The PDK used here is ASAP7 with modified .lib files: the timing, capacitance and power values were changed, while the .lef, .gds and wire RC files are unchanged. All results below are for the modified .lib, and differ from what the original PDK gives.

$ cat config.mk
export PLATFORM = asap7
export DESIGN_NAME = frame_counter
export DESIGN_NICKNAME = d
export VERILOG_FILES = /design/src/rtl/frame_counter_pkg.sv /design/src/rtl/wrap_counter.sv /design/src/rtl/frame_counter.sv
export SDC_FILE = /design/constraint.sdc
export NUM_CORES = 1
export LEC_CHECK = 0
export ABC_AREA = 1
export BC_NLDM_LIB_FILES = /design/modified/asap7sc7p5t_AO_RVT_FF_nldm_211120.lib /design/modified/asap7sc7p5t_INVBUF_RVT_FF_nldm_220122.lib /design/modified/asap7sc7p5t_OA_RVT_FF_nldm_211120.lib /design/modified/asap7sc7p5t_SIMPLE_RVT_FF_nldm_211120.lib /design/modified/asap7sc7p5t_SEQ_RVT_FF_nldm_220123.lib
export BUFFER_PORTS_ARGS = -buffer_cell BUFx2_ASAP7_75t_R
export CORE_UTILIZATION = 45
export CORNER = BC
export CTS_CLUSTER_DIAMETER = 50
export DETAILED_ROUTE_END_ITERATION = 7
export PLACE_DENSITY = 0.66
export SYNTH_ARGS = -nofsm -noshare
export SYNTH_HDL_FRONTEND = slang
export SYNTH_SLANG_ARGS = --single-unit
export TNS_END_PERCENT = 20
$ cat constraint.sdc
# times in ps, capacitances in fF
create_clock -name clk_i -period 413 [get_ports clk_i]
set_input_delay 0 -clock clk_i [delete_from_list [all_inputs] [get_ports clk_i]]
set_output_delay 0 -clock clk_i [all_outputs]
set_load 2 [all_outputs]
$ cat src/rtl/frame_counter_pkg.sv
// Shared types for the frame_counter block: run-control state encoding.
package frame_counter_pkg;

    typedef enum logic [1:0] {
        StIdle,
        StRun,
        StDone
    } fc_state_e;

endpackage

$ cat src/rtl/wrap_counter.sv
// Up-counter with synchronous clear that wraps to zero after reaching max_i.
// wrap_o flags the increment that performs the wrap.
module wrap_counter #(
    parameter int unsigned width_p = 8
) (
    input  logic               clk_i,
    input  logic               reset_ni,
    input  logic               clr_i,
    input  logic               inc_i,
    input  logic [width_p-1:0] max_i,
    output logic [width_p-1:0] val_o,
    output logic               wrap_o
);

    logic [width_p-1:0] val_q, val_d;

    assign wrap_o = inc_i && (val_q == max_i);
    assign val_o  = val_q;

    always_comb begin
        val_d = val_q;
        if (clr_i) begin
            val_d = '0;
        end else if (inc_i) begin
            val_d = wrap_o ? '0 : val_q + width_p'(1);
        end
    end

    always_ff @(posedge clk_i or negedge reset_ni) begin
        if (!reset_ni) begin
            val_q <= '0;
        end else begin
            val_q <= val_d;
        end
    end

endmodule

$ cat src/rtl/frame_counter.sv
// Counts sample strobes into frames and frames into bounded or continuous runs.
// Optional FRAME_COUNTER_TOTAL_EN adds a saturating total-sample counter output.
module frame_counter
    import frame_counter_pkg::*;
#(
    parameter int unsigned width_p        = 8,
    parameter int unsigned frames_width_p = 8
) (
    input  logic                      clk_i,
    input  logic                      reset_ni,
    input  logic                      en_i,
    input  logic                      start_i,
    input  logic                      stop_i,
    input  logic [width_p-1:0]        frame_len_i,
    input  logic [frames_width_p-1:0] num_frames_i,
    output logic [width_p-1:0]        sample_idx_o,
    output logic [frames_width_p-1:0] frame_idx_o,
    output logic                      frame_start_o,
    output logic                      frame_last_o,
    output logic                      busy_o,
    output logic                      done_o
`ifdef FRAME_COUNTER_TOTAL_EN
    ,
    output logic [width_p+frames_width_p-1:0] total_o
`endif
);

    fc_state_e                 state_q;
    logic [width_p-1:0]        len_q;
    logic [frames_width_p-1:0] num_q;

    logic accept;
    logic consume;
    logic clr;
    logic sample_wrap;
    logic frame_wrap;
    logic run_done;

    logic [width_p-1:0]        sample_max;
    logic [frames_width_p-1:0] frame_max;

    assign accept  = (state_q == StIdle) && start_i && !stop_i && (frame_len_i != '0);
    assign consume = (state_q == StRun) && en_i && !stop_i;
    assign clr     = accept || ((state_q == StRun) && stop_i);

    // num_q == 0 underflows to all-ones, which gives the natural continuous wrap.
    assign sample_max = len_q - width_p'(1);
    assign frame_max  = num_q - frames_width_p'(1);
    assign run_done   = frame_wrap && (num_q != '0);

    wrap_counter #(
        .width_p(width_p)
    ) u_sample_cnt (
        .clk_i   (clk_i),
        .reset_ni(reset_ni),
        .clr_i   (clr),
        .inc_i   (consume),
        .max_i   (sample_max),
        .val_o   (sample_idx_o),
        .wrap_o  (sample_wrap)
    );

    wrap_counter #(
        .width_p(frames_width_p)
    ) u_frame_cnt (
        .clk_i   (clk_i),
        .reset_ni(reset_ni),
        .clr_i   (clr),
        .inc_i   (sample_wrap),
        .max_i   (frame_max),
        .val_o   (frame_idx_o),
        .wrap_o  (frame_wrap)
    );

    always_ff @(posedge clk_i or negedge reset_ni) begin
        if (!reset_ni) begin
            state_q <= StIdle;
            len_q   <= '0;
            num_q   <= '0;
        end else begin
            unique case (state_q)
                StIdle: begin
                    if (accept) begin
                        len_q   <= frame_len_i;
                        num_q   <= num_frames_i;
                        state_q <= StRun;
                    end
                end
                StRun: begin
                    if (stop_i) begin
                        state_q <= StIdle;
                    end else if (run_done) begin
                        state_q <= StDone;
                    end
                end
                StDone:  state_q <= StIdle;
                default: state_q <= StIdle;
            endcase
        end
    end

    assign busy_o        = (state_q == StRun);
    assign done_o        = (state_q == StDone);
    assign frame_start_o = busy_o && (sample_idx_o == '0);
    assign frame_last_o  = busy_o && (sample_idx_o == sample_max);

`ifdef FRAME_COUNTER_TOTAL_EN
    logic [width_p+frames_width_p-1:0] total_q;

    always_ff @(posedge clk_i or negedge reset_ni) begin
        if (!reset_ni) begin
            total_q <= '0;
        end else if (accept) begin
            total_q <= '0;
        end else if (consume && (total_q != '1)) begin
            total_q <= total_q + (width_p + frames_width_p)'(1);
        end
    end

    assign total_o = total_q;
`endif

endmodule
$ cat asap7_excerpts/config.mk
# Some lines of asap7/config.mk
# A value set with ?= is a default, which the design's own settings replace.
export DONT_USE_CELLS          = *x1p*_ASAP7* *xp*_ASAP7*
export DONT_USE_CELLS          += SDF* ICG*
export PLACE_DENSITY ?= 0.60
export MIN_ROUTING_LAYER       ?= M2
export MIN_CLK_ROUTING_LAYER   ?= M4
export MAX_ROUTING_LAYER       ?= M7
$ cat asap7_excerpts/tech.lef
# Some lines of asap7/lef/asap7_tech_1x_201209.lef
LAYER M1
  TYPE ROUTING ;
  DIRECTION VERTICAL ;
  PITCH 0.036 ;
  WIDTH 0.018 ;
END M1
LAYER M2
  TYPE ROUTING ;
  DIRECTION HORIZONTAL ;
  WIDTH 0.018 ;
  PITCH 0.045 0.036 ;
END M2
LAYER M3
  TYPE ROUTING ;
  DIRECTION VERTICAL ;
  PITCH 0.036 ;
  WIDTH 0.018 ;
END M3
LAYER M4
  TYPE ROUTING ;
  DIRECTION HORIZONTAL ;
  PITCH 0.048 ;
  WIDTH 0.024 ;
END M4
LAYER M5
  TYPE ROUTING ;
  DIRECTION VERTICAL ;
  PITCH 0.048 ;
  WIDTH 0.024 ;
END M5
LAYER M6
  TYPE ROUTING ;
  DIRECTION HORIZONTAL ;
  PITCH 0.064 ;
  WIDTH 0.032 ;
END M6
LAYER M7
  TYPE ROUTING ;
  DIRECTION VERTICAL ;
  PITCH 0.064 ;
  WIDTH 0.032 ;
  TYPE ROUTING ;
  DIRECTION VERTICAL ;
END M7
# Some lines of asap7/lef/asap7sc7p5t_28_R_1x_220121a.lef
SITE asap7sc7p5t
  CLASS CORE ;
  SIZE 0.054 BY 0.270 ;
END asap7sc7p5t
$ cat asap7_excerpts/setRC.tcl
# Some lines of asap7/setRC.tcl
# Resistance in kohm and capacitance in fF, per um of wire. Final timing uses extracted values instead.
set_layer_rc -layer M2 -resistance 4.62311E-02 -capacitance 1.84542E-01
set_layer_rc -layer M3 -resistance 3.63251E-02 -capacitance 1.53955E-01
set_layer_rc -layer M4 -resistance 2.03083E-02 -capacitance 1.89434E-01
set_layer_rc -layer M5 -resistance 1.93005E-02 -capacitance 1.71593E-01
set_layer_rc -layer M6 -resistance 1.18619E-02 -capacitance 1.76146E-01
set_layer_rc -layer M7 -resistance 1.25311E-02 -capacitance 1.47030E-01
set_wire_rc -signal -resistance 3.23151E-02 -capacitance 1.73323E-01
set_wire_rc -clock -resistance 5.13971E-02 -capacitance 1.44549E-01
$ cat asap7_excerpts/modified/cells.lib
/* Modified .lib (not the original ASAP7 values) */
/* An excerpt, not the whole library; the values are the modified ones that the flow read. Cells:
   for some kinds of gate, the type with the most instances after synthesis of run 1. Some cells of
   the worst setup path after layout of run 1 are included. Delay tables are given for some arcs of
   that path, cut to the rows and columns near its slews and loads. Of an arc's conditions, only
   those that set its delay on the path are kept. The other tables are samples, cut to their first
   index points. Units and nominal conditions, the same in each file, are given once. Other cells,
   attributes and tables are omitted. */
/* /design/modified/asap7sc7p5t_AO_RVT_FF_nldm_211120.lib (modified) */
library (asap7sc7p5t_AO_RVT_FF_nldm_211120) {
  delay_model : table_lookup;
  capacitive_load_unit (1,ff);
  leakage_power_unit : "1pW";
  time_unit : "1ps";
  voltage_unit : "1V";
  nom_voltage : 0.77;
  lu_table_template (delay_template_7x7_x1) {
    variable_1 : input_net_transition;
    variable_2 : total_output_net_capacitance;
  }
  cell (AO21x1_ASAP7_75t_R) {
    area : 0.08748;
    leakage_power () {
      value : 124.663;
    }
    pin (Y) {
      direction : output;
      function : "(A1 * A2) + (B)";
      timing () {
        related_pin : "A1";
        timing_sense : positive_unate;
        timing_type : combinational;
        cell_rise (delay_template_7x7_x1) {
          index_1 ("5, 10, 20");
          index_2 ("0.72, 1.44, 2.88");
          values ( \
            "16.4894, 19.5313, 24.9799", \
            "17.6635, 20.7104, 26.1517", \
            "19.6074, 22.7101, 28.2093" \
          );
        }
      }
    }
    pin (A1) {
      direction : input;
      capacitance : 0.502206;
    }
    pin (A2) {
      direction : input;
      capacitance : 0.51368;
    }
    pin (B) {
      direction : input;
      capacitance : 0.513915;
    }
  }
}
/* /design/modified/asap7sc7p5t_INVBUF_RVT_FF_nldm_220122.lib (modified) */
library (asap7sc7p5t_INVBUF_RVT_FF_nldm_211120) {
  lu_table_template (delay_template_7x7_x1) {
    variable_1 : input_net_transition;
    variable_2 : total_output_net_capacitance;
  }
  cell (BUFx2_ASAP7_75t_R) {
    area : 0.0729;
    leakage_power () {
      value : 160.91;
    }
    pin (Y) {
      direction : output;
      function : "A";
      timing () {
        related_pin : "A";
        timing_sense : positive_unate;
        timing_type : combinational;
        cell_rise (delay_template_7x7_x1) {
          index_1 ("5, 10");
          index_2 ("1.44, 2.88");
          values ( \
            "13.3463, 15.7516", \
            "14.95, 17.3492" \
          );
        }
      }
    }
    pin (A) {
      direction : input;
      capacitance : 0.530879;
    }
  }
  cell (INVx1_ASAP7_75t_R) {
    area : 0.04374;
    leakage_power () {
      value : 50.2289;
    }
    pin (Y) {
      direction : output;
      function : "!A";
    }
    pin (A) {
      direction : input;
      capacitance : 0.492276;
    }
  }
  cell (INVx4_ASAP7_75t_R) {
    area : 0.08748;
    pin (Y) {
      direction : output;
      function : "!A";
      timing () {
        related_pin : "A";
        timing_sense : negative_unate;
        timing_type : combinational;
        cell_fall (delay_template_7x7_x1) {
          index_1 ("40, 80");
          index_2 ("2.88, 5.76, 11.52, 23.04");
          values ( \
            "11.0626, 15.7769, 22.9514, 33.745", \
            "13.6867, 19.9081, 29.403, 43.9661" \
          );
        }
      }
    }
    pin (A) {
      direction : input;
      capacitance : 1.86718;
    }
  }
}
/* /design/modified/asap7sc7p5t_OA_RVT_FF_nldm_211120.lib (modified) */
library (asap7sc7p5t_OA_RVT_FF_nldm_211120) {
  lu_table_template (delay_template_7x7_x1) {
    variable_1 : input_net_transition;
    variable_2 : total_output_net_capacitance;
  }
  cell (OAI21x1_ASAP7_75t_R) {
    area : 0.11664;
    leakage_power () {
      value : 215.2;
    }
    pin (Y) {
      direction : output;
      function : "(!A1 * !A2) + (!B)";
      timing () {
        related_pin : "B";
        timing_sense : negative_unate;
        timing_type : combinational;
        when : "(!A1 * A2)";
        cell_rise (delay_template_7x7_x1) {
          index_1 ("80, 160");
          index_2 ("2.88, 5.76, 11.52");
          values ( \
            "18.7248, 25.7984, 36.5232", \
            "25.2384, 34.7305, 49.2626" \
          );
        }
      }
    }
    pin (A1) {
      direction : input;
      capacitance : 1.31356;
    }
    pin (A2) {
      direction : input;
      capacitance : 1.14366;
    }
    pin (B) {
      direction : input;
      capacitance : 1.46162;
    }
  }
}
/* /design/modified/asap7sc7p5t_SIMPLE_RVT_FF_nldm_211120.lib (modified) */
library (asap7sc7p5t_SIMPLE_RVT_FF_nldm_250407) {
  lu_table_template (delay_template_7x7) {
    variable_1 : input_net_transition;
    variable_2 : total_output_net_capacitance;
  }
  power_lut_template (power_template_7x7) {
    variable_1 : input_transition_time;
    variable_2 : total_output_net_capacitance;
  }
  cell (AND2x2_ASAP7_75t_R) {
    area : 0.08748;
    cell_leakage_power : 169.071;
    leakage_power () {
      value : 169.071;
    }
    pin (Y) {
      direction : output;
      function : "(A * B)";
    }
    pin (A) {
      direction : input;
      capacitance : 0.401524;
    }
    pin (B) {
      direction : input;
      capacitance : 0.409678;
    }
  }
  cell (AND4x1_ASAP7_75t_R) {
    area : 0.10206;
    pin (Y) {
      direction : output;
      function : "(A * B * C * D)";
      timing () {
        related_pin : "C";
        timing_sense : positive_unate;
        timing_type : combinational;
        cell_rise (delay_template_7x7) {
          index_1 ("20, 40, 80");
          index_2 ("0.72, 1.44, 2.88");
          values ( \
            "22.2456, 24.9823, 29.5707", \
            "24.3342, 27.1588, 31.8498", \
            "27.6547, 30.5415, 35.3038" \
          );
        }
      }
    }
    pin (A) {
      direction : input;
      capacitance : 0.466889;
    }
    pin (B) {
      direction : input;
      capacitance : 0.43584;
    }
    pin (C) {
      direction : input;
      capacitance : 0.434599;
    }
    pin (D) {
      direction : input;
      capacitance : 0.44734;
    }
  }
  cell (NAND2x1_ASAP7_75t_R) {
    area : 0.08748;
    cell_leakage_power : 107.344;
    leakage_power () {
      value : 107.344;
    }
    pin (Y) {
      direction : output;
      function : "(!A) + (!B)";
      internal_power () {
        related_pin : "B";
        rise_power (power_template_7x7) {
          index_1 ("5, 10, 20");
          index_2 ("0.72, 1.44, 2.88");
          values ( \
            "0.181294, 0.198213, 0.213694", \
            "0.165351, 0.18003, 0.197104", \
            "0.159715, 0.168496, 0.180277" \
          );
        }
      }
    }
    pin (A) {
      direction : input;
      capacitance : 0.820025;
    }
    pin (B) {
      direction : input;
      capacitance : 0.821218;
    }
  }
  cell (NAND3x1_ASAP7_75t_R) {
    area : 0.16038;
    pin (Y) {
      direction : output;
      function : "(!A) + (!B) + (!C)";
      timing () {
        related_pin : "A";
        timing_sense : negative_unate;
        timing_type : combinational;
        cell_fall (delay_template_7x7) {
          index_1 ("10, 20");
          index_2 ("0.72, 1.44, 2.88");
          values ( \
            "5.85082, 7.43512, 10.0709", \
            "7.01371, 9.07218, 12.4199" \
          );
        }
      }
    }
    pin (A) {
      direction : input;
      capacitance : 1.07972;
    }
    pin (B) {
      direction : input;
      capacitance : 1.05029;
    }
    pin (C) {
      direction : input;
      capacitance : 1.01339;
    }
  }
  cell (NOR2x1_ASAP7_75t_R) {
    area : 0.08748;
    cell_leakage_power : 106.884;
    leakage_power () {
      value : 106.884;
    }
    pin (Y) {
      direction : output;
      function : "(!A * !B)";
      timing () {
        related_pin : "B";
        timing_sense : negative_unate;
        timing_type : combinational;
        cell_rise (delay_template_7x7) {
          index_1 ("5, 10, 20, 40");
          index_2 ("0.72, 1.44, 2.88");
          values ( \
            "8.00387, 10.6334, 15.7049", \
            "9.85, 12.6363, 17.7492", \
            "12.2191, 15.9494, 21.9337", \
            "15.3931, 20.2418, 28.0557" \
          );
        }
      }
    }
    pin (A) {
      direction : input;
      capacitance : 0.81708;
    }
    pin (B) {
      direction : input;
      capacitance : 0.828143;
    }
  }
  cell (OR4x1_ASAP7_75t_R) {
    area : 0.10206;
    cell_leakage_power : 86.0455;
    leakage_power () {
      value : 86.0455;
    }
    pin (Y) {
      direction : output;
      function : "(A) + (B) + (C) + (D)";
      timing () {
        related_pin : "A";
        timing_sense : positive_unate;
        timing_type : combinational;
        cell_rise (delay_template_7x7) {
          index_1 ("5, 10, 20");
          index_2 ("0.72, 1.44");
          values ( \
            "8.25666, 9.96144", \
            "9.4364, 11.1432", \
            "11.0626, 12.8035" \
          );
        }
      }
    }
    pin (A) {
      direction : input;
      capacitance : 0.683207;
    }
    pin (B) {
      direction : input;
      capacitance : 0.638191;
    }
    pin (C) {
      direction : input;
      capacitance : 0.636827;
    }
    pin (D) {
      direction : input;
      capacitance : 0.655661;
    }
  }
  cell (TIEHIx1_ASAP7_75t_R) {
    area : 0.04374;
    cell_leakage_power : 0.951331;
    leakage_power () {
      value : 0.951331;
    }
    pin (H) {
      direction : output;
      function : "1";
    }
  }
  cell (XOR2x2_ASAP7_75t_R) {
    area : 0.16038;
    cell_leakage_power : 255.506;
    leakage_power () {
      value : 255.506;
    }
    pin (Y) {
      direction : output;
      function : "(A * !B) + (!A * B)";
      timing () {
        related_pin : "A";
        timing_sense : non_unate;
        timing_type : combinational;
        cell_fall (delay_template_7x7) {
          index_1 ("20, 40, 80");
          index_2 ("1.44, 2.88");
          values ( \
            "21.593, 23.9499", \
            "26.552, 28.9816", \
            "33.5665, 36.0999" \
          );
        }
      }
      internal_power () {
        related_pin : "B";
        rise_power (power_template_7x7) {
          index_1 ("5, 10, 20");
          index_2 ("1.44, 2.88");
          values ( \
            "0.669477, 0.676469", \
            "0.663138, 0.671543", \
            "0.659547, 0.667432" \
          );
        }
      }
    }
    pin (A) {
      direction : input;
      capacitance : 0.816577;
    }
    pin (B) {
      direction : input;
      capacitance : 0.887027;
    }
  }
}
/* /design/modified/asap7sc7p5t_SEQ_RVT_FF_nldm_220123.lib (modified) */
library (asap7sc7p5t_SEQ_RVT_FF_nldm_220123) {
  lu_table_template (delay_template_7x7) {
    variable_1 : input_net_transition;
    variable_2 : total_output_net_capacitance;
  }
  power_lut_template (passive_power_template_7x1) {
    variable_1 : input_transition_time;
  }
  cell (DFFASRHQNx1_ASAP7_75t_R) {
    area : 0.37908;
    leakage_power () {
      value : 223.085;
    }
    pin (QN) {
      direction : output;
      function : "IQN";
      timing () {
        related_pin : "CLK";
        timing_sense : non_unate;
        timing_type : rising_edge;
        cell_rise (delay_template_7x7) {
          index_1 ("10, 20, 40, 80");
          index_2 ("0.72, 1.44, 2.88");
          values ( \
            "31.1518, 34.0208, 38.7451", \
            "33.3451, 36.2145, 40.9383", \
            "36.5369, 39.3951, 44.1202", \
            "40.6944, 43.5667, 48.2889" \
          );
        }
      }
    }
    pin (CLK) {
      direction : input;
      capacitance : 0.447805;
      internal_power () {
        when : "(!D * !RESETN * !SETN * !QN)";
        rise_power (passive_power_template_7x1) {
          index_1 ("5, 10, 20");
          values ( \
            "0.190665, 0.187906, 0.185234" \
          );
        }
      }
    }
    pin (D) {
      direction : input;
      capacitance : 0.554852;
    }
    pin (RESETN) {
      direction : input;
      capacitance : 0.714589;
    }
    pin (SETN) {
      direction : input;
      capacitance : 1.03637;
    }
    ff (IQN,IQNN) {
      clear : "!SETN";
      clocked_on : "CLK";
      next_state : "!D";
      preset : "!RESETN";
    }
  }
}
Results with the modified .lib:
# The excerpt's cells in the synthesized netlist of run 1
[synth_cells_by_type]
columns = ["lib_cell", "count", "area_um2"]
rows = [
  ["NAND2x1", 56, 4.899],
  ["INVx1", 40, 1.750],
  ["DFFASRHQNx1", 34, 12.889],
  ["NAND3x1", 20, 3.208],
  ["XOR2x2", 17, 2.726],
  ["AND2x2", 15, 1.312],
  ["AO21x1", 15, 1.312],
  ["OAI21x1", 13, 1.516],
  ["OR4x1", 11, 1.123],
  ["NOR2x1", 9, 0.787],
  ["INVx4", 3, 0.262],
  ["BUFx2", 3, 0.219],
  ["AND4x1", 1, 0.102],
  ["TIEHIx1", 1, 0.044],
  ["other types (19)", 58, 7.305],
  ["all cells", 296, 39.453],
]

# Slew, load and delay along the final worst setup path of run 1
# Loads are pin plus wire capacitance. Wire resistance can move a delay away from a plain table lookup.
[layout_path_start]
kind = "reg2reg"
launch_clock_arrival_ps = 37.8
[layout_path_arcs]
columns = ["lib_cell", "pins", "edges", "input_wire_delay_ps", "input_transition_ps", "fanout", "output_load_fF", "cell_delay_ps"]
rows = [
  ["DFFASRHQNx1", "CLK -> QN", "rise -> rise", 0.0, 22.4, 4, 2.72, 40.7],
  ["AND4x1", "C -> Y", "rise -> rise", 0.2, 21.6, 1, 1.52, 25.4],
  ["OAI21x1", "B -> Y", "rise -> fall", 0.1, 14.6, 23, 19.19, 39.6],
  ["OAI21x1", "B -> Y", "fall -> rise", 1.1, 80.9, 8, 6.91, 27.7],
  ["INVx4", "A -> Y", "rise -> fall", 0.5, 40.6, 5, 6.64, 16.8],
  ["NAND2x2", "B -> Y", "fall -> rise", 0.4, 22.0, 5, 4.57, 14.3],
  ["NAND3x1", "A -> Y", "rise -> fall", 0.3, 19.9, 3, 2.37, 11.2],
  ["NOR2x1", "B -> Y", "fall -> rise", 0.2, 16.9, 2, 1.87, 16.6],
  ["XOR2x2", "A -> Y", "rise -> fall", 0.2, 22.3, 1, 1.02, 21.4],
  ["NOR2x1", "B -> Y", "fall -> rise", 0.1, 7.0, 1, 0.69, 8.6],
]
[layout_path_end]
arrival_time_ps = 263.2
t_required_ps = 441.0
path_slack_ps = 177.8

Results with the modified .lib:
==> impl_metrics.json, run 1 <==
{
  "cts_num_sinks": 34,
  "path_cells": "AND4x1 > OAI21x1 > OAI21x1 > INVx4 > NAND2x2 > NAND3x1 > NOR2x1 > XOR2x2 > NOR2x1",
  "max_slew_margin": 0.6725,
  "die-area_um2": 129.1,
  "cp_slowest_cell": "DFFASRHQNx1",
  "rsz0062_at_grt": "no",
  "track_usage": 0.07552,
  "grt_max_degree": 30,
  "fin_crit_ps": 235.2,
  "ys_warn_count": 1,
  "die_x_um": 11.36,
  "rows": 34,
  "max-cap-violations": 0,
  "syn_inst": 296,
  "critical_path_class": "flip-flop to flip-flop",
  "post_drt_wl_per_cell_um": 1.549,
  "synth_area_leaders": "DFFASRHQNx1 33%, NAND2x1 12%, NAND3x1 8.1%, XOR2x2 6.9%, NAND2x2 5.2%",
  "slowest_delay_ps": 41,
  "p_per_area_nw_per_um2": 6036,
  "cp.depth": 9,
  "syn_to_final_growth_pct": 23.36,
  "period_share": 0.5695,
  "seq_area_frac_synth": 0.3267,
  "viasPerCell": 5.696,
  "outcome": "complete, no violations",
  "layout_commonest_cell": "BUFx2",
  "finalNetCount": 429,
  "routed-via-count": 2717,
  "clk_pin_slew_ps": 22,
  "cts_made_buffers": 5,
  "die_y_um": 11.36,
  "synth_area_per_cell_um2": 0.1333,
  "final_cell_mix": "82 x BUFx2, 56 x NAND2x1, 41 x INVx1, 34 x DFFASRHQNx1, 34 x TIEHIx1",
  "dp.cells": 432,
  "clock_latency_ps": 39,
  "ir_drop_uv": 1567,
  "hold_viol_final": 0,
  "numPortBuffers": 40,
  "power_leakage_uw": 0.04210,
  "initial_core_util": 0.4627,
  "antenna_cells": 0,
  "startpoint_type": "flip-flop",
  "grt_pass1_vias": 2745,
  "place_congestion": 0.5474,
  "end_kind": "flip-flop",
  "grt_pass1_wl_um": 1233,
  "synth_area_um2": 39.45,
  "synth_top_area_share": 0.3267,
  "wirelength_um": 739,
  "tightest_slew_ps": 104.8,
  "grt-ovfl-total": 0,
  "clock-skew-final_ps": 3.441,
  "cp_max_fo": 23,
  "htreeDepth": 2,
  "ant_nets": 0,
  "stdcell_count": 477,
  "hp-class": "input pin to flip-flop",
  "cts_setup_buffers": 0,
  "reg2regPathDepth": 9,
  "first_pass_iters": 2,
  "ios": 41,
  "place_hpwl_um": 582.2,
  "critPathBufInv": 1,
  "fmax_ghz": 4.252,
  "cp.arrival_ps": 263,
  "cts_max_path_buffers": 2,
  "cts-root-buf": "BUFx2",
  "setup_viol": 0,
  "cp.required_ps": 441,
  "yosys_register_bits": 34,
  "drive_gt1_frac": 0.3839,
  "core_area_um2": 85.26,
  "drc_errors": 0,
  "yosysTopAreaCell": "DFFASRHQNx1",
  "ys_types": 33,
  "whs_path_depth": 4,
  "fin_setup_tns_ps": 0,
  "cts_tree": "built",
  "drv_slew": 0,
  "crit_family": "simple AND/OR/NAND/NOR gates",
  "drt-initial-drc-count": 64
}
-- where the power goes --
| part | total [µW] | leakage, µW | internal (µW) | switching, µW |
|---|---|---|---|---|
| sequential | 84.4 | 0.00433 | 63.6 | 20.8 |
| combinational | 155 | 0.0370 | 59.8 | 95.4 |
| clock | 54.0 | 0.000784 | 15.8 | 38.2 |
| total | 294 | 0.0421 | 139 | 154 |
-- per-stage QoR --
| stage | setup WS, ps | hold slack (ps) | power (µW) | instance area (µm²) | util |
|---|---|---|---|---|---|
| after floorplan | 208.9 | -13.69 | 213.1 | 40.90 | - |
| after global placement | 188.5 | 16.79 | 235.5 | 45.31 | 0.5315 |
| after detailed placement | 182.7 | 16.78 | 236.8 | 45.31 | 0.5315 |
| after CTS | 179.7 | 0.4582 | 295.7 | 48.30 | 0.5665 |
| after global routing | 167.2 | 0.7376 | 310.0 | 48.67 | 0.5708 |
| final | 177.8 | 1.506 | 293.8 | 48.67 | 0.5708 |
-- cells in the mapped netlist, drive strengths merged --
library cell	n
XNOR2	2
NAND2	70
NOR3	2
OAI22	1
TIEHI	1
OR3	3
DFFASRHQN	34
INV	48
OR2	3
AND5	3
XOR2	18
OR4	11
AND3	8
AO21	15
NAND3	21
OAI21	13
OA21	6
AND4	1
OA31	1
BUF	5
NOR2	12
AND2	16
AOI21	2
-- final timing paths --
kind	from	endpoint	slack, ps
worst max-delay path	state_q[1]$_DFFE_PN0P_	u_sample_cnt.val_o[7]$_DFFE_PN0P_	178
worst min-delay path	frame_len_i[1]	len_q[1]$_DFFE_PN0P_	2
worst max register to register	state_q[1]$_DFFE_PN0P_	u_sample_cnt.val_o[7]$_DFFE_PN0P_	178
worst min register to register	len_q[7]$_DFFE_PN0P_	len_q[7]$_DFFE_PN0P_	43
max in group asynchronous	reset_ni	u_frame_cnt.val_o[1]$_DFFE_PN0P_	366
min in group asynchronous	reset_ni	u_frame_cnt.val_o[7]$_DFFE_PN0P_	9
-- state kept, by name, indices dropped and copies added (netlist names) --
| signal | count |
|---|---|
| u_sample_cnt.val_o | 8 |
| len_q | 8 |
| state_q | 2 |
| num_q | 8 |
| u_frame_cnt.val_o | 8 |
-- worst min-delay path, cell delays in order --
cell and delay (ps):
BUFx2 11, BUFx2 14, BUFx2 13, OA21x2 14
-- timing repair --
action | 4_1_cts | 5_1_grt
gates resized for setup | 0 | 0
hold endpoints to repair | 51 | 5
hold buffers | 32 | 5
-- layout make-up --
type / instances / area, µm²
Inverter: 48 / 2.304
Clock buffer: 6 / 0.5395
Fill cell: 516 / 36.60
Timing Repair Buffer: 77 / 5.613
Multi-Input combinational cell: 208 / 23.74
Tie cell: 34 / 1.487
Sequential cell: 34 / 12.89
Tap cell: 68 / 1.983
Clock inverter: 2 / 0.1166
-- routing by layer --
metal	track usage	vias up	wire length (µm)
M1	-	1127	-
M2	0.1570	1467	271
M3	0.1668	96	400
M4	0.02012	27	42
M5	0.02119	0	25
M6	0	0	0
M7	0	-	0
-- kinds of logic after synthesis --
| group | Yosys count | share of synthesized area |
|---|---|---|
| and+or+nand+nor | 150 | 0.4176 |
| xor gates and xnor gates | 20 | 0.08167 |
| buffers and inverters | 53 | 0.07058 |
| AOI/OAI and AO/OA | 38 | 0.1024 |
| other | 1 | 0.001109 |
| DFF | 34 | 0.3267 |
Power figures use the tool's default switching activity.
==> run 2, diff against run 1 <==
clock period = 245 ps   (was 413 ps; I/O delays follow)
Results with the modified .lib:
==> run 2 against run 1 <==
Against the previous run: via count increased by 1.8%; die area stayed put; sequential share of layout area is 0.15 points higher; flip-flop and latch count stayed put; maximum frequency rose by 3.6%; clock power is 75% higher; worst hold slack lost 0.62 ps; largest power group unchanged; highest routed layer unchanged; clock skew grew 0.076 ps; worst setup slack lost 160 ps; sequential power grew 67%; non-clock buffer count decreased by 4.
==> impl_metrics.json, run 2 (synthesized netlist as in run 1, its figures left out) <==
{
  "cts_setup_buffers": 0,
  "place_hpwl_um": 571.9,
  "outcome": "complete, no violations",
  "power_frac_seq": 0.285,
  "ir_drop_uv": 2739,
  "power.total_uw": 496.1,
  "r2r-start": "len_q[1]$_DFFE_PN0P_",
  "layout_commonest_cell": "BUFx2",
  "die_x_um": 11.36,
  "startpoint": "len_q[1]$_DFFE_PN0P_",
  "numPortBuffers": 40,
  "rr_endpoint": "u_frame_cnt.val_o[6]$_DFFE_PN0P_",
  "drc_errors": 0,
  "die-area_um2": 129.1,
  "hold_start": "frame_len_i[7]",
  "fin_crit_ps": 227.1,
  "place_congestion": 0.5514,
  "initial_core_util": 0.4627,
  "ant_nets": 0,
  "p_sw_uw": 261.9,
  "whs_path_depth": 4,
  "startpoint_type": "flip-flop",
  "cp.required_ps": 273,
  "syn_to_final_growth_pct": 22.65,
  "period_share": 0.9269,
  "core_area_um2": 85.26,
  "track_usage": 0.07316,
  "drv_slew": 0,
  "drive_gt1_frac": 0.3778,
  "power_leakage_uw": 0.04190,
  "setup_viol": 0,
  "cts_made_buffers": 5,
  "postPlaceCellArea_um2": 45.40,
  "tightest_slew_ps": 110.4,
  "grt-ovfl-total": 0,
  "cts-root-buf": "BUFx2",
  "dp.cells": 433,
  "p_per_area_nw_per_um2": 10250,
  "internal-power_uw": 234.1,
  "wirelength_um": 722,
  "drt-initial-drc-count": 59,
  "path_cells": "NAND2x2 > OR3x1 > INVx4 > NAND2x2 > NAND2x1 > NAND2x1 > NAND2x2 > NOR2x2 > NAND3x2 > NAND2x2 > INVx4 > NAND2x1 > NAND2x2",
  "ios": 41,
  "cts_tree": "built",
  "slowest_delay_ps": 43,
  "first_pass_iters": 2,
  "clkPwrFrac": 0.190,
  "final_cell_mix": "77 x BUFx2, 56 x NAND2x1, 41 x INVx1, 34 x DFFASRHQNx1, 34 x TIEHIx1",
  "grt_pass1_vias": 2777,
  "max-cap-violations": 0,
  "rows": 34,
  "fin_area_um2": 48.39,
  "hold_viol_final": 0,
  "clock_latency_ps": 39,
  "end_kind": "flip-flop",
  "cts_num_sinks": 34,
  "cp.arrival_ps": 255,
  "fin_setup_tns_ps": 0,
  "cts_max_path_buffers": 2,
  "stdcell_count": 473,
  "viasPerCell": 5.850,
  "p_comb_frac": 0.525,
  "fmax_ghz": 4.404,
  "hp-class": "input pin to flip-flop",
  "cp_slowest_cell": "DFFASRHQNx1",
  "finalNetCount": 425,
  "routed-via-count": 2767,
  "clk_pin_slew_ps": 23,
  "critical_path_class": "flip-flop to flip-flop",
  "htreeDepth": 2,
  "post_drt_wl_per_cell_um": 1.526,
  "regToRegSetupSlack_ps": 18,
  "grt_max_degree": 35,
  "rsz0062_at_grt": "no",
  "die_y_um": 11.36,
  "reg2regPathDepth": 13,
  "grt_pass1_wl_um": 1200,
  "sw_frac_of_total": 0.5279,
  "path_common_cell": "NAND2x2",
  "antenna_cells": 0,
  "n_fill_cell": 493,
  "min_to": "len_q[7]$_DFFE_PN0P_",
  "cp_max_fo": 13,
  "clock-skew-final_ps": 3.517,
  "max_slew_margin": 0.6549
}
## run 2: changes by cell type in the layout (fill, tap and decap cells not counted)
cell	before	now
BUFx2	82	77
BUFx3	0	1
## run 2: through the flow
step	setup slack, ps	hold WS [ps]	utilization
floorplan	40.86	-13.69	-
global placement	26.89	16.84	0.5325
detailed placement	21.21	17.11	0.5325
CTS	18.40	0.2217	0.5658
global route	9.013	0.8582	0.5675
finish	17.92	0.8829	0.5675
## run 2: worst max path at each step
stage                                        endpoint  slack, ps  depth (start not counted)
global route        u_sample_cnt.val_o[4]$_DFFE_PN0P_          9                         12
CTS                 u_sample_cnt.val_o[4]$_DFFE_PN0P_         18                         12
global placement    u_sample_cnt.val_o[4]$_DFFE_PN0P_         27                         12
finish               u_frame_cnt.val_o[6]$_DFFE_PN0P_         18                         13
detailed placement  u_sample_cnt.val_o[4]$_DFFE_PN0P_         21                         12
floorplan           u_sample_cnt.val_o[5]$_DFFE_PN0P_         41                         13
## run 2: power groups by stage
stage	Clock, µW	Combinational [µW]	Sequential, µW
3_5_place_dp	0	253	145
3_3_place_gp	0	252	145
5_1_grt	101	277	144
4_1_cts	96.3	262	142
2_1_floorplan	0	221	138
6_report	94.3	260	141
## run 2: final cells by class
type                       instances  area (µm²)  area share
tie                               34       1.487     0.03073
timing repair buffer              73       5.336      0.1103
clock buffer                       6      0.5395     0.01115
multi-input combinational        208       23.74      0.4905
clock inverter                     2      0.1166    0.002410
inverter                          48       2.304     0.04760
tap                               68       1.983     0.04098
sequential                        34       12.89      0.2663
## run 2: timing repair
action	CTS	global route
setup endpoints to repair	0	0
hold buffers	30	2
resized for setup	0	0
endpoints found under the hold margin	51	2
## run 2: routing by layer
layer  GRT usage  wire length, µm  up-vias
M1             -                -     1119
M2        0.1459              258     1532
M3        0.1649              394       87
M4       0.01884               40       29
M5       0.02351               27        0
M6             0                0        0
M7             0                0        -
## run 2: critical path: cells and delay by family (launching register included)
family                 cells  cell delay (ps)
buffers and inverters      2               30
flip-flops                 1               43
AND/OR/NAND/NOR           11              137
==> run 3, diff against run 2 <==
SETUP_SLACK_MARGIN = 30.0   (was not set)
Results with the modified .lib:
==> run 3 against run 2 <==
Against the previous run: final area rose by 2.7%; core utilization increased by 1.5 points; clock skew is 0.68 ps lower; register-to-register slack improved by 14 ps; largest cell class unchanged; die area stayed put; clock power about the same; sequential share of layout area down 0.70 points; final cell count up 2.3%; flip-flop and latch count stayed put; non-clock buffer count is 11 higher; combinational power up 7%; critical endpoint is now u_frame_cnt.val_o[5]$_DFFE_PN0P_; largest power group unchanged; maximum frequency is 6.7% higher.
==> impl_metrics.json, run 3 (synthesized netlist as in run 1, its figures left out) <==
{
  "outcome": "complete, no violations",
  "place_congestion": 0.5514,
  "power.total_uw": 512.5,
  "fin_area_um2": 49.69,
  "place_hpwl_um": 571.9,
  "clock_latency_ps": 39,
  "rr_endpoint": "u_frame_cnt.val_o[5]$_DFFE_PN0P_",
  "ir_drop_uv": 2787,
  "max_slew_margin": 0.6512,
  "initial_core_util": 0.4627,
  "critical_path_class": "flip-flop to flip-flop",
  "final_cell_mix": "77 x BUFx2, 54 x NAND2x1, 41 x INVx1, 34 x DFFASRHQNx1, 34 x TIEHIx1",
  "reg2regPathDepth": 10,
  "clock-skew-final_ps": 2.835,
  "internal-power_uw": 243.5,
  "clk_pin_slew_ps": 23,
  "wl_m3_um": 400,
  "grt-ovfl-total": 0,
  "max-cap-violations": 0,
  "sw_frac_of_total": 0.5249,
  "syn_to_final_growth_pct": 25.94,
  "cts_max_path_buffers": 2,
  "p_sw_uw": 269.0,
  "cts_made_buffers": 5,
  "wl_m2_um": 266,
  "place_worst_setup_slack_ps": 21.21,
  "drive_gt1_frac": 0.4014,
  "die_y_um": 11.36,
  "finalNetCount": 436,
  "cp.arrival_ps": 241,
  "drt-initial-drc-count": 48,
  "htreeDepth": 2,
  "drc_errors": 0,
  "clkPwrFrac": 0.183,
  "wl_m4_um": 37,
  "p_per_area_nw_per_um2": 10310,
  "post_drt_wl_per_cell_um": 1.512,
  "cts-root-buf": "BUFx2",
  "period_share": 0.8684,
  "worst_slack_ps": 32.23,
  "rsz0062_at_grt": "yes",
  "utilization": 0.5828,
  "end_kind": "flip-flop",
  "track_usage": 0.07333,
  "tightest_slew_ps": 111.6,
  "hp-class": "input pin to flip-flop",
  "setup_viol": 0,
  "fin_setup_tns_ps": 0,
  "p_comb_frac": 0.541,
  "core_area_um2": 85.26,
  "cp_max_fo": 7,
  "fin_crit_ps": 212.8,
  "die-area_um2": 129.1,
  "antenna_cells": 0,
  "hold_start": "frame_len_i[7]",
  "first_pass_iters": 3,
  "layout_commonest_cell": "BUFx2",
  "wirelength_um": 732,
  "grt_max_degree": 35,
  "r2r-start": "num_q[2]$_DFFE_PN0P_",
  "regToRegSetupSlack_ps": 32,
  "min_to": "len_q[7]$_DFFE_PN0P_",
  "ant_nets": 0,
  "cp.required_ps": 274,
  "cts_num_sinks": 34,
  "grt_pass1_wl_um": 1203,
  "grt_pass1_vias": 2784,
  "die_x_um": 11.36,
  "cts_tree": "built",
  "fmax_ghz": 4.700,
  "drv_slew": 0,
  "startpoint_type": "flip-flop",
  "whs_path_depth": 4,
  "hold_viol_final": 0,
  "rows": 34,
  "power_frac_seq": 0.276,
  "viasPerCell": 5.820,
  "routed-via-count": 2817,
  "power_leakage_uw": 0.04442,
  "postPlaceCellArea_um2": 45.40,
  "ios": 41,
  "numPortBuffers": 40
}
run 3: area by class of cell:
class | count | area [µm²]
Timing Repair Buffer | 84 | 6.357
Inverter | 48 | 2.333
Clock buffer | 6 | 0.5395
Tie cell | 34 | 1.487
Tap cell | 68 | 1.983
Sequential cell | 34 | 12.89
Clock inverter | 2 | 0.1166
Fill cell | 496 | 35.58
Multi-Input combinational cell | 208 | 23.98
run 3: worst max path at each step:
| stage | start | to | slack (ps) | cells after the start |
|---|---|---|---|---|
| floorplan | len_q[1]$_DFFE_PN0P_ | u_sample_cnt.val_o[5]$_DFFE_PN0P_ | 41 | 13 |
| global placement | len_q[1]$_DFFE_PN0P_ | u_sample_cnt.val_o[4]$_DFFE_PN0P_ | 27 | 12 |
| detailed placement | len_q[1]$_DFFE_PN0P_ | u_sample_cnt.val_o[4]$_DFFE_PN0P_ | 21 | 12 |
| CTS | num_q[1]$_DFFE_PN0P_ | u_frame_cnt.val_o[6]$_DFFE_PN0P_ | 26 | 10 |
| global route | num_q[2]$_DFFE_PN0P_ | u_frame_cnt.val_o[5]$_DFFE_PN0P_ | 26 | 10 |
| finish | num_q[2]$_DFFE_PN0P_ | u_frame_cnt.val_o[5]$_DFFE_PN0P_ | 32 | 10 |
run 3: critical path, cell delays in order, from the launching register on:
cell and delay [ps]:
DFFASRHQNx1 40, NAND2x1 18, NOR2x2 20, NAND2x2 13, XOR2x2 20, NAND2x1 8, AOI21x1 15, NAND2x1 12
NOR2x2 19, OR4x1 27, NAND2x2 8
run 3: per-layer routing:
layer  GRT usage  part of all wire  vias up
M1             -                 -     1140
M2        0.1465              0.36     1560
M3        0.1651              0.55       88
M4       0.01884             0.051       29
M5       0.02351             0.038        0
M6             0                 0        0
M7             0                 0        -
run 3: what timing repair did:
action	CTS	global route
gates resized for setup	1	4
pin swaps	1	10
gates cloned	0	0
hold buffers	30	2
setup buffers	2	9
hold endpoints to repair	51	2
setup endpoints to repair	13	16
run 3: per-stage QoR:
| step | hold slack [ps] | instances |
|---|---|---|
| final | 0.8018 | 484 |
| after global routing | 0.8582 | 484 |
| after CTS | 0.2217 | 473 |
| after detailed placement | 17.11 | 433 |
| after global placement | 16.84 | 433 |
| after floorplan | -13.69 | 329 |
run 3: power groups by stage:
stage | Clock, µW | Sequential [µW] | Combinational, µW
6_report | 94.0 | 141 | 277
5_1_grt | 101 | 144 | 294
4_1_cts | 96.3 | 142 | 263
3_5_place_dp | 0 | 145 | 253
3_3_place_gp | 0 | 145 | 252
2_1_floorplan | 0 | 138 | 221
